**config.mk**
```make
export PLATFORM = asap7
export DESIGN_NAME = i2c_cmd_arbiter
export DESIGN_NICKNAME = d
export VERILOG_FILES = /design/src/rtl/i2c_cmd_arbiter.sv
export SDC_FILE = /design/constraint.sdc
export NUM_CORES = 1
export LEC_CHECK = 0
export ABC_AREA = 1
export BUFFER_PORTS_ARGS = -buffer_cell BUFx2_ASAP7_75t_R
export CORE_ASPECT_RATIO = 1.75
export CORE_MARGIN = 1
export CORE_UTILIZATION = 40
export CORNER = TC
export CTS_CLUSTER_SIZE = 8
export DETAILED_ROUTE_END_ITERATION = 10
export GPL_ROUTABILITY_DRIVEN = 1
export PLACE_DENSITY_LB_ADDON = 0.05
export SLEW_MARGIN = 5
export SYNTH_ARGS = -nofsm -noshare
export SYNTH_HDL_FRONTEND = slang
export SYNTH_SLANG_ARGS = --single-unit
```
**constraint.sdc**
```tcl
# times in ps, capacitances in fF
create_clock -name CLK -period 305 [get_ports CLK]
set_clock_uncertainty 20 [all_clocks]
set_input_delay 61 -clock CLK [delete_from_list [all_inputs] [get_ports CLK]]
set_output_delay 61 -clock CLK [all_outputs]
set_load 2 [all_outputs]
```
**src/rtl/i2c_cmd_arbiter.sv**
```systemverilog
// Two-requester arbiter for a single I2C phy command port.
// Ownership spans a whole transaction (start .. stop). Read data and errors
// are routed only to the owner, and a watchdog turns a hung transaction into
// a forced stop.
module i2c_cmd_arbiter #(
   parameter int unsigned TIMEOUT = 1000000
) (
   input  logic       CLK,
   input  logic       RST_N,
   input  logic       A_STB,
   input  logic [2:0] A_MODE,
   input  logic [7:0] A_DATA,
   output logic       A_ACK,
   output logic       A_VAL,
   output logic [7:0] A_RDATA,
   output logic       A_ERR,
   input  logic       B_STB,
   input  logic [2:0] B_MODE,
   input  logic [7:0] B_DATA,
   output logic       B_ACK,
   output logic       B_VAL,
   output logic [7:0] B_RDATA,
   output logic       B_ERR,
   output logic       P_STB,
   output logic [2:0] P_MODE,
   output logic [7:0] P_DATA,
   input  logic       P_ACK,
   input  logic       P_VAL,
   input  logic [7:0] P_RDATA,
   input  logic       P_ERR,
   output logic [1:0] GNT,
   output logic       TOUT
);

   typedef enum logic [2:0] {IDLE, OWN_A, OWN_B, ABORT, RELEASE} state_t;

   // Counter value at which the next cycle would reach TIMEOUT.
   localparam logic [31:0] LIMIT = 32'(TIMEOUT - 1);

   state_t      state;
   logic [1:0]  gnt_q;
   logic        last_b;     // 1: B owned the most recent transaction
   logic [31:0] cnt;
   logic        rej_a, rej_b;
   logic        terr_a, terr_b;
   logic        tout_q;

   logic cand_a, cand_b, bad_a, bad_b, fwd_stop, cnt_exp;

   assign cand_a   = A_STB && (A_MODE == 3'd0);
   assign cand_b   = B_STB && (B_MODE == 3'd0);
   assign bad_a    = A_STB && (A_MODE != 3'd0);
   assign bad_b    = B_STB && (B_MODE != 3'd0);
   assign fwd_stop = P_STB && (P_MODE == 3'd7);
   assign cnt_exp  = (cnt == LIMIT);

   // Phy command mux: the owner's command passes straight through; ABORT injects a stop.
   always_comb begin
      P_STB  = 1'b0;
      P_MODE = 3'd0;
      P_DATA = 8'h00;
      case (state)
         OWN_A: begin
            P_STB  = A_STB;
            P_MODE = A_MODE;
            P_DATA = A_DATA;
         end
         OWN_B: begin
            P_STB  = B_STB;
            P_MODE = B_MODE;
            P_DATA = B_DATA;
         end
         ABORT: begin
            P_STB  = 1'b1;
            P_MODE = 3'd7;
            P_DATA = 8'h00;
         end
         default: ;
      endcase
   end

   // Acks reach a requester only while it owns the phy (or as a reject pulse in IDLE).
   assign A_ACK   = rej_a | ((state == OWN_A) & P_ACK);
   assign B_ACK   = rej_b | ((state == OWN_B) & P_ACK);
   assign A_VAL   = gnt_q[0] & P_VAL;
   assign B_VAL   = gnt_q[1] & P_VAL;
   assign A_RDATA = gnt_q[0] ? P_RDATA : 8'h00;
   assign B_RDATA = gnt_q[1] ? P_RDATA : 8'h00;
   assign A_ERR   = rej_a | terr_a | (gnt_q[0] & P_ERR);
   assign B_ERR   = rej_b | terr_b | (gnt_q[1] & P_ERR);
   assign GNT     = gnt_q;
   assign TOUT    = tout_q;

   // Ownership FSM with round-robin tie break, reject pulses and watchdog.
   always_ff @(posedge CLK or negedge RST_N) begin
      if (!RST_N) begin
         state  <= IDLE;
         gnt_q  <= 2'b00;
         last_b <= 1'b1;
         cnt    <= '0;
         rej_a  <= 1'b0;
         rej_b  <= 1'b0;
         terr_a <= 1'b0;
         terr_b <= 1'b0;
         tout_q <= 1'b0;
      end else begin
         rej_a  <= 1'b0;
         rej_b  <= 1'b0;
         terr_a <= 1'b0;
         terr_b <= 1'b0;
         tout_q <= 1'b0;
         case (state)
            IDLE: begin
               // A command other than start is refused once; the requester
               // drops its strobe on the ack so it is not refused twice.
               rej_a <= bad_a && !rej_a;
               rej_b <= bad_b && !rej_b;
               cnt   <= '0;
               if (cand_a && (!cand_b || last_b)) begin
                  state <= OWN_A;
                  gnt_q <= 2'b01;
               end else if (cand_b) begin
                  state <= OWN_B;
                  gnt_q <= 2'b10;
               end
            end
            OWN_A, OWN_B: begin
               // A phy ack beats a coincident watchdog expiry.
               if (P_ACK) begin
                  cnt <= '0;
                  if (fwd_stop) begin
                     state  <= RELEASE;
                     gnt_q  <= 2'b00;
                     last_b <= (state == OWN_B);
                  end
               end else if (cnt_exp) begin
                  state  <= ABORT;
                  cnt    <= '0;
                  tout_q <= 1'b1;
                  terr_a <= (state == OWN_A);
                  terr_b <= (state == OWN_B);
               end else begin
                  cnt <= cnt + 32'd1;
               end
            end
            ABORT: begin
               if (P_ACK || cnt_exp) begin
                  state  <= RELEASE;
                  gnt_q  <= 2'b00;
                  last_b <= gnt_q[1];
                  cnt    <= '0;
                  tout_q <= !P_ACK;
               end else begin
                  cnt <= cnt + 32'd1;
               end
            end
            RELEASE: state <= IDLE;
            default: state <= IDLE;
         endcase
      end
   end

endmodule
```
Word level (Yosys, flattened, before mapping)
Index checks and enable logic that the tools add are counted.
{ "word_totals": {"regBits": 43, "latchBits": 0, "ramBits": 0, "mem_bits_ro": 0, "memories": 0} }
{ "op_classes": {"add_sub_neg": 1, "multipliers": 0, "div": 0, "magnitude_cmp": 0, "eq_ne": 11, "shift": 0, "muxes": 38, "bitwise": 12, "reduce_logical": 25} }
{ "ops": {"columns": ["op", "count"], "rows": [
  ["two-way mux 32 bit", 3],
  ["one-hot mux 32 bit (3 select lines)", 1],
  ["adder 32 x 1 -> 32 bit (second input constant)", 1],
  ["equality test 32 x 20 -> 1 bit (second input constant)", 1],
  ["two-way mux 3 bit", 6],
  ["one-hot mux 3 bit (3 select lines)", 2],
  ["two-way mux 8 bit", 2],
  ["one-hot mux 8 bit (2 select lines)", 1],
  ["two-way mux 1 bit", 14],
  ["two-way mux 2 bit", 5],
  ["logical NOT 3 bit", 3],
  ["inequality test 3 bit (second input constant)", 3],
  ["nonzero test 3 bit", 3],
  ["logical AND 1 bit", 8],
  ["AND reduction 4 bit", 2],
  ["AND 1 bit", 6],
  ["equality test 3 x 2 -> 1 bit (second input constant)", 2],
  ["inequality test 2 bit (second input constant)", 3],
  ["bitwise OR 1 bit", 6],
  ["one-hot mux 2 bit (3 select lines)", 1],
  ["AND reduction 5 bit", 1],
  ["logical NOT 1 bit", 4],
  ["one-hot mux 1 bit (2 select lines)", 2],
  ["equality test 3 x 1 -> 1 bit (second input constant)", 1],
  ["other kinds (5)", 6]
]} }

Longest topological paths before layout
Gate-level depths: netlist (run 1).
{ "depth": {"ltp_word": 7, "depth_mapped": 12} }

Worst setup path before layout (run 1)
No wires, ideal clock.
{ "synth_timing": {"path_kind": "flip-flop to flip-flop", "startpoint": "register state[2]", "endpoint": "register cnt[11]", "setup_time_ps": 24.2, "arrival_time_ps": 282.9, "t_required_ps": 260.8, "slack_ps": -22.1, "path_stages_with_launch": 10, "path_buffers": 2, "synth_period_minus_slack_ps": 327.1, "path_cell_list": "DFFASRHQNx1 > INVx2 > BUFx6f > AO21x2 > NOR2x2 > INVx3 > AOI21x1 > NOR2x2 > BUFx12f > NOR3x2"} }
{ "synth_via": {"elab_chain_cells": 3, "elab_cells_between_ends": 7} }
{ "synth_rtl": {"columns": ["item", "line_no", "rtl"], "rows": [
  ["start: declaration", "40", "state_t state;"],
  ["start signal: assignment", "97", "state <= IDLE;"],
  ["start signal: assignment", "120", "state <= OWN_A;"],
  ["start signal: assignment", "123", "state <= OWN_B;"],
  ["equality test 3 x 1 -> 1 bit / equality test 3 x 2 -> 1 bit (equally long branches)", "112", "case (state)"],
  ["OR reduction 2 bit", "112", null],
  ["one-hot mux 32 bit (3 select lines) / nonzero test 3 bit (equally long branches)", null, null],
  ["end signal: assignment", "143", "cnt <= cnt + 32'd1;"],
  ["end signal: assignment", "154", "cnt <= cnt + 32'd1;"],
  ["end: declaration", "43", "logic [31:0] cnt;"]
]} }
Several ways; a longest one is shown, not always the timed one.
A chain may end at the register's enable or synchronous reset.

Worst setup path after layout (run 1)
{ "layout_timing": {"startpoint": "register state[0]", "endpoint": "output port P_MODE[2]"} }
{ "layout_via": {"elab_chain_cells": 2, "elab_cells_between_ends": 4} }
{ "layout_rtl": {"columns": ["item", "line_no", "rtl"], "rows": [
  ["equality test 3 x 2 -> 1 bit / equality test 3 x 1 -> 1 bit (equally long branches)", "62", "case (state)"],
  ["one-hot mux 3 bit (3 select lines) *", "62", null],
  ["end: declaration", "25", "output logic [2:0] P_MODE,"]
]} }
Mark *: on every way between the ends. The rest lies on a longest branch, timed or not.

==> flow_summary.yaml, run 1 <==
status:
  status: "finished, violations left"
  failed_checks: "setup timing"
synthesis:
  ys_warn_count: 1
  synth_commonest_cells: "NOR2x1 (72), INVx1 (60), DFFASRHQNx1 (43)"
  synth_cell_type_count: 39
  synthArstFlopShare: 1.000
  ys.flop_type: "DFFASRHQNx1"
  synth_area_leaders: "DFFASRHQNx1 (32%), NOR2x1 (12%), NAND3x1 (6.0%), INVx1 (5.2%), NAND2x1 (4.9%)"
  post-synth-top-count-cell: "NOR2x1"
  synthCells: 398
  synth_top_area_frac: 0.3234
  syn_area_um2: 50.40
  yosysTopAreaCell: "DFFASRHQNx1"
  ys_seq_area_frac: 0.3234
  synth-seq-cells: 43
  syn_area_per_cell_um2: 0.1266
drt:
  antenna_left: 0
  vias_per_cell: 5.709
  dr.pass1.iters: 3
  via_count: 4065
  drt_iter0_drc: 46
  drc: 0
  drt-total-wl_mm: 1.211
  wl_per_cell_um: 1.701
timing:
  hold_viol_final: 0
  layout_setup_ws_ps: -26.79
  setup-violations-final: 17
  slew_violations: 0
  min_period_over_period: 1.088
  relSlewSlack: 0.7379
  period_minus_slack_ps: 331.8
  rsz0062_at_grt: "true"
  hold_ws_ps: 0.7248
  maxClockFrequency_mhz: 3014
  worst_pin_slew_ps: 83.88
floorplan:
  die_h_um: 16.85
  ioPinCount: 74
  fp.dieArea_um2: 176.7
  row_count: 54
  fp.dieW_um: 10.49
  start_util: 0.4104
  coreArea_um2: 122.8
clocking:
  insertion_delay_ps: 59
  cts_max_level: 2
  cts_buffers: 5
  clk_pin_slew_worst_paths_ps: 29
  clock-root-buffer: "BUFx4"
  cts_sinks: 43
  cts_buffer_depth: 2
  cts_tree: "done"
pwr:
  peakVddDrop_mv: 3.817
  powerDensity_nw_per_um2: 11720
  leakage_nw: 61.44
  p_total_mw: 0.8369
placed_design:
  port_buffers: 73
  dpl_cell_area_um2: 65.71
  hpwl_um: 990.9
  place_congestion: 0.5424
  dp_cells: 676
worst_setup_path:
  timing.rr.end: "cnt[18]$_DFFE_PN0P_"
  regToRegStartpoint: "state[2]$_DFFE_PN0P_"
  crit_path_end: "P_MODE[2]"
  crit_type: "register to primary output"
  crit_start: "state[0]$_DFFE_PN0P_"
  cp-start-kind: "register"
  rr_worst_depth: 9
  rrSetupSlack_ps: -8
  required_ps: 224
  crit_path_end_kind: "primary output"
  worst-path-max-fanout: 6
  arrival_ps: 251
final_layout:
  drive_gt1_frac: 0.4305
  instances_no_fill: 712
  final_nets: 640
  fin_area_um2: 71.40
  antenna_cells: 0
  area_growth_pct: 41.65
grt:
  grt_max_degree: 28
  grt_overflow_total: 0
  grt_pass1_vias: 4039
  grt_usage: 0.08469
  grt_first_pass_wirelength_mm: 1.907
job:
  cap_viol_max_count: 0
min_path:
  hp-class: "input port to asynchronous set/reset pin"
-- final cells by class --
type | instances | area [µm²]
Tie cell | 43 | 1.881
Inverter | 67 | 3.149
Fill cell | 735 | 51.42
Clock buffer | 7 | 0.7873
Tap cell | 108 | 3.149
Timing Repair inverter | 1 | 0.04374
Multi-Input combinational cell | 277 | 31.39
Timing Repair Buffer | 165 | 14.61
Clock inverter | 1 | 0.08748
Sequential cell | 43 | 16.30
-- flip-flops by register name, summed over array words and instances, names as in the netlist --
| name | cells |
|---|---|
| cnt | 32 |
| terr_a | 1 |
| TOUT | 1 |
| rej_b | 1 |
| last_b | 1 |
| state | 3 |
| rej_a | 1 |
| terr_b | 1 |
| GNT | 2 |
-- through the flow --
stage          setup TNS [ps]  utilization  worst slack (ps)
6_report               -317.0       0.5813            -26.79
2_1_floorplan          -286.8            -            -22.12
5_1_grt                -501.1       0.5813            -33.89
3_3_place_gp           -5.047       0.5350            -5.047
3_5_place_dp           -15.16       0.5350            -9.725
4_1_cts                -338.2       0.5648            -26.53
-- how the worst min path moves through the flow --
stage	from	end	slack, ps
after floorplan	RST_N	last_b$_DFFE_PN1P_	14
final	RST_N	cnt[26]$_DFFE_PN0P_	0.7
after global routing	A_STB	rej_a$_DFF_PN0_	0.5
after detailed placement	GNT[0]$_DFFE_PN0P_	GNT[0]$_DFFE_PN0P_	45
after global placement	GNT[0]$_DFFE_PN0P_	GNT[0]$_DFFE_PN0P_	43
after CTS	A_STB	rej_a$_DFF_PN0_	0.7
-- layout by cell type (no fill, tap or decap), types with 3 or more instances in the layout --
cell | synthesis | routed
AND2x2 | 17 | 16
AND3x1 | 22 | 20
AND3x2 | 0 | 3
AND4x1 | 15 | 15
AO21x1 | 12 | 11
AO32x1 | 8 | 8
AOI21x1 | 7 | 7
BUFx2 | 3 | 61
BUFx3 | 4 | 91
BUFx4 | 0 | 5
BUFx6f | 2 | 12
DFFASRHQNx1 | 43 | 43
INVx1 | 60 | 58
INVx2 | 6 | 5
INVx3 | 1 | 5
NAND2x1 | 28 | 23
NAND2x2 | 1 | 6
NAND3x1 | 19 | 15
NAND3x2 | 0 | 4
NOR2x1 | 72 | 64
NOR2x2 | 14 | 22
NOR3x1 | 5 | 4
OA21x2 | 3 | 3
OAI21x1 | 17 | 17
OR2x2 | 3 | 3
OR3x1 | 4 | 4
OR4x1 | 3 | 3
TIEHIx1 | 1 | 43
XNOR2x2 | 3 | 3
XOR2x2 | 9 | 9
-- cell families (layout without fill, tap and decap cells) --
group,count (synthesis),in the layout,share of synthesized area
buf+inv,78,241,0.08504
xor+xnor,12,12,0.03818
compound gates,55,55,0.1232
simple gates,209,210,0.4293
other cells,1,43,0.0008678
flops,43,43,0.3234
-- critical path: stages (launching register included) --
cell and delay [ps]:
DFFASRHQNx1 70, BUFx3 28, NOR2x2 21, OAI21x1 15, INVx1 12, NOR2x1 15, INVx1 12, BUFx3 19
-- layer usage --
layer  wire length (µm)  track usage
M5                   34      0.02371
M2                  378       0.1472
M6                    0            0
M3                  726       0.2147
M4                   72      0.01717
M7                    0            0
-- power by group --
group | internal [mW] | switching (mW) | leakage, nW
registers | 0.124 | 0.0163 | 6.19
logic | 0.277 | 0.315 | 54.2
clock network | 0.0483 | 0.0568 | 1.07
-- timing repair --
item | CTS | global route
pin swaps | 22 | 33
gates cloned | 2 | 1
setup buffers | 17 | 10
setup endpoints to repair | 22 | 40
hold endpoints to repair | 15 | 0
hold buffers | 1 | 0
gates resized for setup | 32 | 22
Note: power is estimated with default switching activity, not from simulation.
==> run 2: changes to the inputs <==
--- a/config.mk
+++ b/config.mk
@@ -14,7 +14,8 @@
 export CTS_CLUSTER_SIZE = 8
 export DETAILED_ROUTE_END_ITERATION = 10
 export GPL_ROUTABILITY_DRIVEN = 1
-export PLACE_DENSITY_LB_ADDON = 0.05
+export GPL_TIMING_DRIVEN = 0
+export PLACE_DENSITY = 0.72
 export SLEW_MARGIN = 5
 export SYNTH_ARGS = -nofsm -noshare
 export SYNTH_HDL_FRONTEND = slang
==> flow_summary.yaml, run 2 (synthesis gave the netlist of run 1 again) <==
status:
  status: "finished, violations left"
  failed_checks: "setup timing"
drt:
  via_count: 4042
  wl_m2_um: 364
  drt_iter0_drc: 56
  wl_per_cell_um: 1.794
  dr.pass1.iters: 3
  drc: 0
  vias_per_cell: 5.783
  drt-total-wl_mm: 1.254
  routed-wl-m3_um: 758
  wl_m4_um: 87
  antenna_left: 0
timing:
  slew_violations: 0
  period_minus_slack_ps: 346.8
  hold_viol_final: 0
  relSlewSlack: 0.3651
  min_period_over_period: 1.137
  layout_setup_ws_ps: -41.82
  maxClockFrequency_mhz: 2883
  setup-violations-final: 23
  worst_pin_slew_ps: 203.2
  rsz0062_at_grt: "true"
  setup_tns_ps: -568.6
floorplan:
  coreArea_um2: 122.8
  die_h_um: 16.85
  row_count: 54
  start_util: 0.4104
  fp.dieArea_um2: 176.7
  fp.dieW_um: 10.49
  ioPinCount: 74
placed_design:
  port_buffers: 73
  dp_cells: 621
  hpwl_um: 920.4
  place_congestion: 0.5655
  dpl_cell_area_um2: 60.71
  dpl_worst_slack_ps: -60.01
worst_setup_path:
  crit_type: "register to primary output"
  cp_slowest_cell: "DFFASRHQNx1"
  required_ps: 224
  crit_path_end_kind: "primary output"
  worst-path-max-fanout: 5
  cpMostUsedCell: "INVx1"
  crit_chain: "INVx2, NOR2x2, BUFx6f, OAI21x1, INVx1, NOR2x1, INVx1, BUFx3"
  arrival_ps: 266
  cp-start-kind: "register"
  max_stage_delay_ps: 79
final_layout:
  seqCellArea_um2: 16.30
  final_nets: 627
  multi_input_area_um2: 31.89
  fin_area_um2: 71.09
  nFillCells: 618
  instances_no_fill: 699
  final_common_cell: "BUFx3"
  largest_reg_flops: 32
  area_growth_pct: 41.05
  antenna_cells: 0
  drive_gt1_frac: 0.4315
  layout_common_cells: "BUFx3 (68), BUFx2 (67), NOR2x1 (63)"
  regMostFlops: "cnt"
grt:
  grt_usage: 0.08764
  grt_overflow_total: 0
  grt_max_degree: 44
  grt_pass1_vias: 4011
  grt_first_pass_wirelength_mm: 1.952
pwr:
  leakage_nw: 60.24
  p_sw_frac: 0.4635
  powerDensity_nw_per_um2: 11990
  peakVddDrop_mv: 4.072
  comb_power_share: 0.709
  clkPwrFrac: 0.131
  p_int_mw: 0.4574
  switching_power_mw: 0.3952
  p_total_mw: 0.8526
  p_seq_frac: 0.160
job:
  cap_viol_max_count: 0
clocking:
  insertion_delay_ps: 58
  clk_pin_slew_worst_paths_ps: 27
  cts_buffers: 5
  clock-root-buffer: "BUFx4"
  cts_buffer_depth: 2
  cts_max_level: 2
  cts_sinks: 43
  cts_tree: "done"
min_path:
  hp-class: "input port to register"
-- run 2: changes by cell type in the layout (fill, tap and decap cells not counted), sizes merged --
| cell | change |
|---|---|
| INV | -1 |
| BUF | -12 |
-- run 2: final timing paths --
path | from | endpoint | slack (ps) | cells after the start
max | state[2]$_DFFE_PN0P_ | P_MODE[1] | -42 | 8
min | B_STB | rej_b$_DFF_PN0_ | 3 | 2
max reg2reg | state[2]$_DFFE_PN0P_ | GNT[0]$_DFFE_PN0P_ | -21 | 13
min reg2reg | cnt[5]$_DFFE_PN0P_ | cnt[5]$_DFFE_PN0P_ | 56 | 2
max in group asynchronous | RST_N | last_b$_DFFE_PN1P_ | 158 | 1
min in group asynchronous | RST_N | cnt[17]$_DFFE_PN0P_ | 13 | 1
-- run 2: layout make-up --
type | count | share of cell area
tap | 108 | 0.04430
tie | 43 | 0.02646
inverter | 67 | 0.04573
timing repair buffer | 142 | 0.1694
clock inverter | 1 | 0.001025
sequential | 43 | 0.2293
multi-input combinational | 277 | 0.4485
clock buffer | 7 | 0.01251
buffer | 11 | 0.02276
-- run 2: stage by stage --
stage	hold slack, ps	utilization
2_1_floorplan	14.33	-
3_3_place_gp	44.55	0.4943
3_5_place_dp	45.34	0.4943
4_1_cts	2.544	0.5559
5_1_grt	1.480	0.5788
6_report	2.791	0.5788
-- run 2: power groups by stage --
stage          combinational (mW)  sequential (mW)  clock (mW)
3_3_place_gp                0.455            0.140           0
4_1_cts                     0.563            0.136       0.113
6_report                    0.605            0.137       0.111
3_5_place_dp                0.459            0.141           0
5_1_grt                     0.627            0.138       0.117
2_1_floorplan               0.354            0.139           0
-- run 2: routing by layer --
metal	share of wire	global-route usage	vias to the layer above
M7	0	0	-
M6	0	0	0
M5	0.035	0.02952	0
M4	0.069	0.01602	24
M3	0.60	0.2236	186
M2	0.29	0.1478	2204
M1	-	-	1628
-- run 2: worst max-delay path, delay by kind of cell (launching register included) --
kind                   cells  cell delay, ps
buffers and inverters      5              86
flip-flops                 1              79
AND/OR/NAND/NOR            2              34
AO/OA/AOI/OAI              1               7
-- run 2: timing repair --
| item | CTS | global route |
|---|---|---|
| pin swaps | 23 | 30 |
| hold buffers | 1 | 0 |
| gates cloned | 4 | 1 |
| setup endpoints to repair | 51 | 48 |
| resized for setup | 49 | 25 |
| setup buffers | 48 | 17 |
| endpoints found under the hold margin | 1 | 0 |
==> run 3: changes to the inputs <==
--- a/config.mk
+++ b/config.mk
@@ -5,7 +5,6 @@
 export SDC_FILE = /design/constraint.sdc
 export NUM_CORES = 1
 export LEC_CHECK = 0
-export ABC_AREA = 1
 export BUFFER_PORTS_ARGS = -buffer_cell BUFx2_ASAP7_75t_R
 export CORE_ASPECT_RATIO = 1.75
 export CORE_MARGIN = 1
@@ -15,7 +14,7 @@
 export DETAILED_ROUTE_END_ITERATION = 10
 export GPL_ROUTABILITY_DRIVEN = 1
 export GPL_TIMING_DRIVEN = 0
-export PLACE_DENSITY = 0.72
+export PLACE_DENSITY = 0.74
 export SLEW_MARGIN = 5
 export SYNTH_ARGS = -nofsm -noshare
 export SYNTH_HDL_FRONTEND = slang
==> flow_summary.yaml, run 3 <==
timing:
  layout_setup_ws_ps: -59.61
  setup-violations-final: 50
  period_minus_slack_ps: 364.6
  rsz0062_at_grt: "true"
  min_period_over_period: 1.195
  maxClockFrequency_mhz: 2743
  worst_pin_slew_ps: 200.5
  hold_viol_final: 0
  relSlewSlack: 0.3734
  slew_violations: 0
clocking:
  clk_pin_slew_worst_paths_ps: 24
  cts_sinks: 43
  cts_buffer_depth: 2
  cts_buffers: 5
  cts_max_level: 2
  insertion_delay_ps: 57
  clock-root-buffer: "BUFx4"
  cts_tree: "done"
min_path:
  hp-class: "input port to register"
drt:
  via_count: 3454
  drt-total-wl_mm: 1.026
  vias_per_cell: 6.223
  dr.pass1.iters: 3
  wl_per_cell_um: 1.849
  drc: 0
  antenna_left: 0
  drt_iter0_drc: 52
pwr:
  powerDensity_nw_per_um2: 14360
  peakVddDrop_mv: 4.394
  p_total_mw: 0.8479
  leakage_nw: 52.20
final_layout:
  largest_reg_flops: 32
  area_growth_pct: 44.54
  drive_gt1_frac: 0.5295
  final_core_util: 0.5904
  nFillCells: 507
  layout_common_cells: "BUFx2 (63), DFFASRHQNx1 (43), TIEHIx1 (43)"
  final_common_cell: "BUFx2"
  regMostFlops: "cnt"
  final_nets: 493
  antenna_cells: 0
floorplan:
  row_count: 49
  coreArea_um2: 100.0
  start_util: 0.4085
  fp.dieArea_um2: 148.1
  fp.dieW_um: 9.639
  die_h_um: 15.37
  ioPinCount: 74
worst_setup_path:
  rrSetupSlack_ps: -60
  crit_type: "register to register"
  cp-start-kind: "register"
  arrival_ps: 385
  required_ps: 326
  worst-path-max-fanout: 5
  crit_path_end_kind: "register"
placed_design:
  place_congestion: 0.5538
  port_buffers: 72
  hpwl_um: 706.8
synthesis:
  ys.flop_type: "DFFASRHQNx1"
  ys_warn_count: 1
  synth_commonest_cells: "DFFASRHQNx1 (43), AND2x2 (41), INVx1 (26)"
  synth_cell_type_count: 36
  synth_top_area_frac: 0.3990
  syn_area_um2: 40.85
  post-synth-top-count-cell: "DFFASRHQNx1"
  synthArstFlopShare: 1.000
  synth-seq-cells: 43
  syn_area_per_cell_um2: 0.1399
  yosysTopAreaCell: "DFFASRHQNx1"
  ys_seq_area_frac: 0.3990
  synth_area_leaders: "DFFASRHQNx1 (40%), AND2x2 (8.8%), XOR2x2 (6.7%), OR3x1 (5.1%), OR4x1 (3.7%)"
  synthCells: 292
status:
  status: "finished, violations left"
  failed_checks: "setup timing"
grt:
  grt_overflow_total: 0
  grt_pass1_vias: 3302
  grt_first_pass_wirelength_mm: 1.572
  grt_usage: 0.08478
  grt_max_degree: 44
job:
  cap_viol_max_count: 0
run 3: critical path, cell delays in order (launching register included):
cell,delay (ps)
DFFASRHQNx1,75
OR4x1,56
OR3x1,42
OR5x1,56
OR5x1,43
XOR2x2,36
AND2x4,18
run 3: kinds of logic after synthesis:
| family | synth area share |
|---|---|
| AOI/OAI and AO/OA | 0.1231 |
| xor gates and xnor gates | 0.07852 |
| adders and majority gates | 0.003212 |
| buffers and inverters | 0.05103 |
| DFF | 0.3990 |
| other | 0.001071 |
| and+or+nand+nor | 0.3440 |
run 3: power breakdown:
| group | switching [mW] | leakage, nW | internal, mW |
|---|---|---|---|
| combinational | 0.269 | 44.8 | 0.326 |
| clock | 0.0527 | 1.14 | 0.0547 |
| sequential | 0.0162 | 6.26 | 0.130 |
| total | 0.338 | 52.2 | 0.510 |
run 3: cell type report:
| type | count | area (µm²) | share of cell area |
|---|---|---|---|
| Timing Repair Buffer | 114 | 10.32 | 0.1748 |
| Buffer | 11 | 1.633 | 0.02765 |
| Clock buffer | 8 | 0.9331 | 0.01580 |
| Tap cell | 98 | 2.858 | 0.04840 |
| Sequential cell | 43 | 16.30 | 0.2760 |
| Multi-Input combinational cell | 211 | 23.75 | 0.4022 |
| Tie cell | 43 | 1.881 | 0.03185 |
| Inverter | 27 | 1.371 | 0.02321 |
run 3: what timing repair did:
action | CTS | global route
gates resized for setup | 71 | 11
setup buffers | 23 | 14
pin swaps | 22 | 29
endpoints found under the hold margin | 2 | 0
gates cloned | 5 | 0
setup endpoints to repair | 51 | 69
hold buffers | 2 | 0
run 3: path summary, 6_finish.rpt:
| kind | start | end | cells past startpoint |
|---|---|---|---|
| hold / removal | B_STB | rej_b$_DFF_PN0_ | 3 |
| setup reg to reg | cnt[0]$_DFFE_PN0P_ | cnt[29]$_DFFE_PN0P_ | 6 |
| max in group asynchronous | RST_N | last_b$_DFFE_PN1P_ | 1 |
| min in group asynchronous | RST_N | cnt[18]$_DFFE_PN0P_ | 1 |
| setup / recovery | cnt[0]$_DFFE_PN0P_ | cnt[29]$_DFFE_PN0P_ | 6 |
| hold reg to reg | GNT[0]$_DFFE_PN0P_ | GNT[0]$_DFFE_PN0P_ | 1 |
run 3: per-layer routing:
metal	routed length (µm)	GRT usage	vias up
M1	-	-	1312
M2	299	0.1483	1865
M3	590	0.2015	231
M4	84	0.02024	46
M5	51	0.03643	0
M6	0	0	0
M7	0	0	-
run 3: stage by stage:
stage	instances	worst slack [ps]	instance area, µm²	hold slack (ps)	TNS, ps
after CTS	541	-59.11	57.21	14.82	-1066
after floorplan	334	-74.68	42.94	14.33	-666.8
after detailed placement	504	-91.20	51.04	42.86	-1292
final	555	-59.61	59.05	15.20	-1042
after global routing	555	-64.44	59.05	12.64	-1290
after global placement	504	-89.05	51.04	42.11	-1190
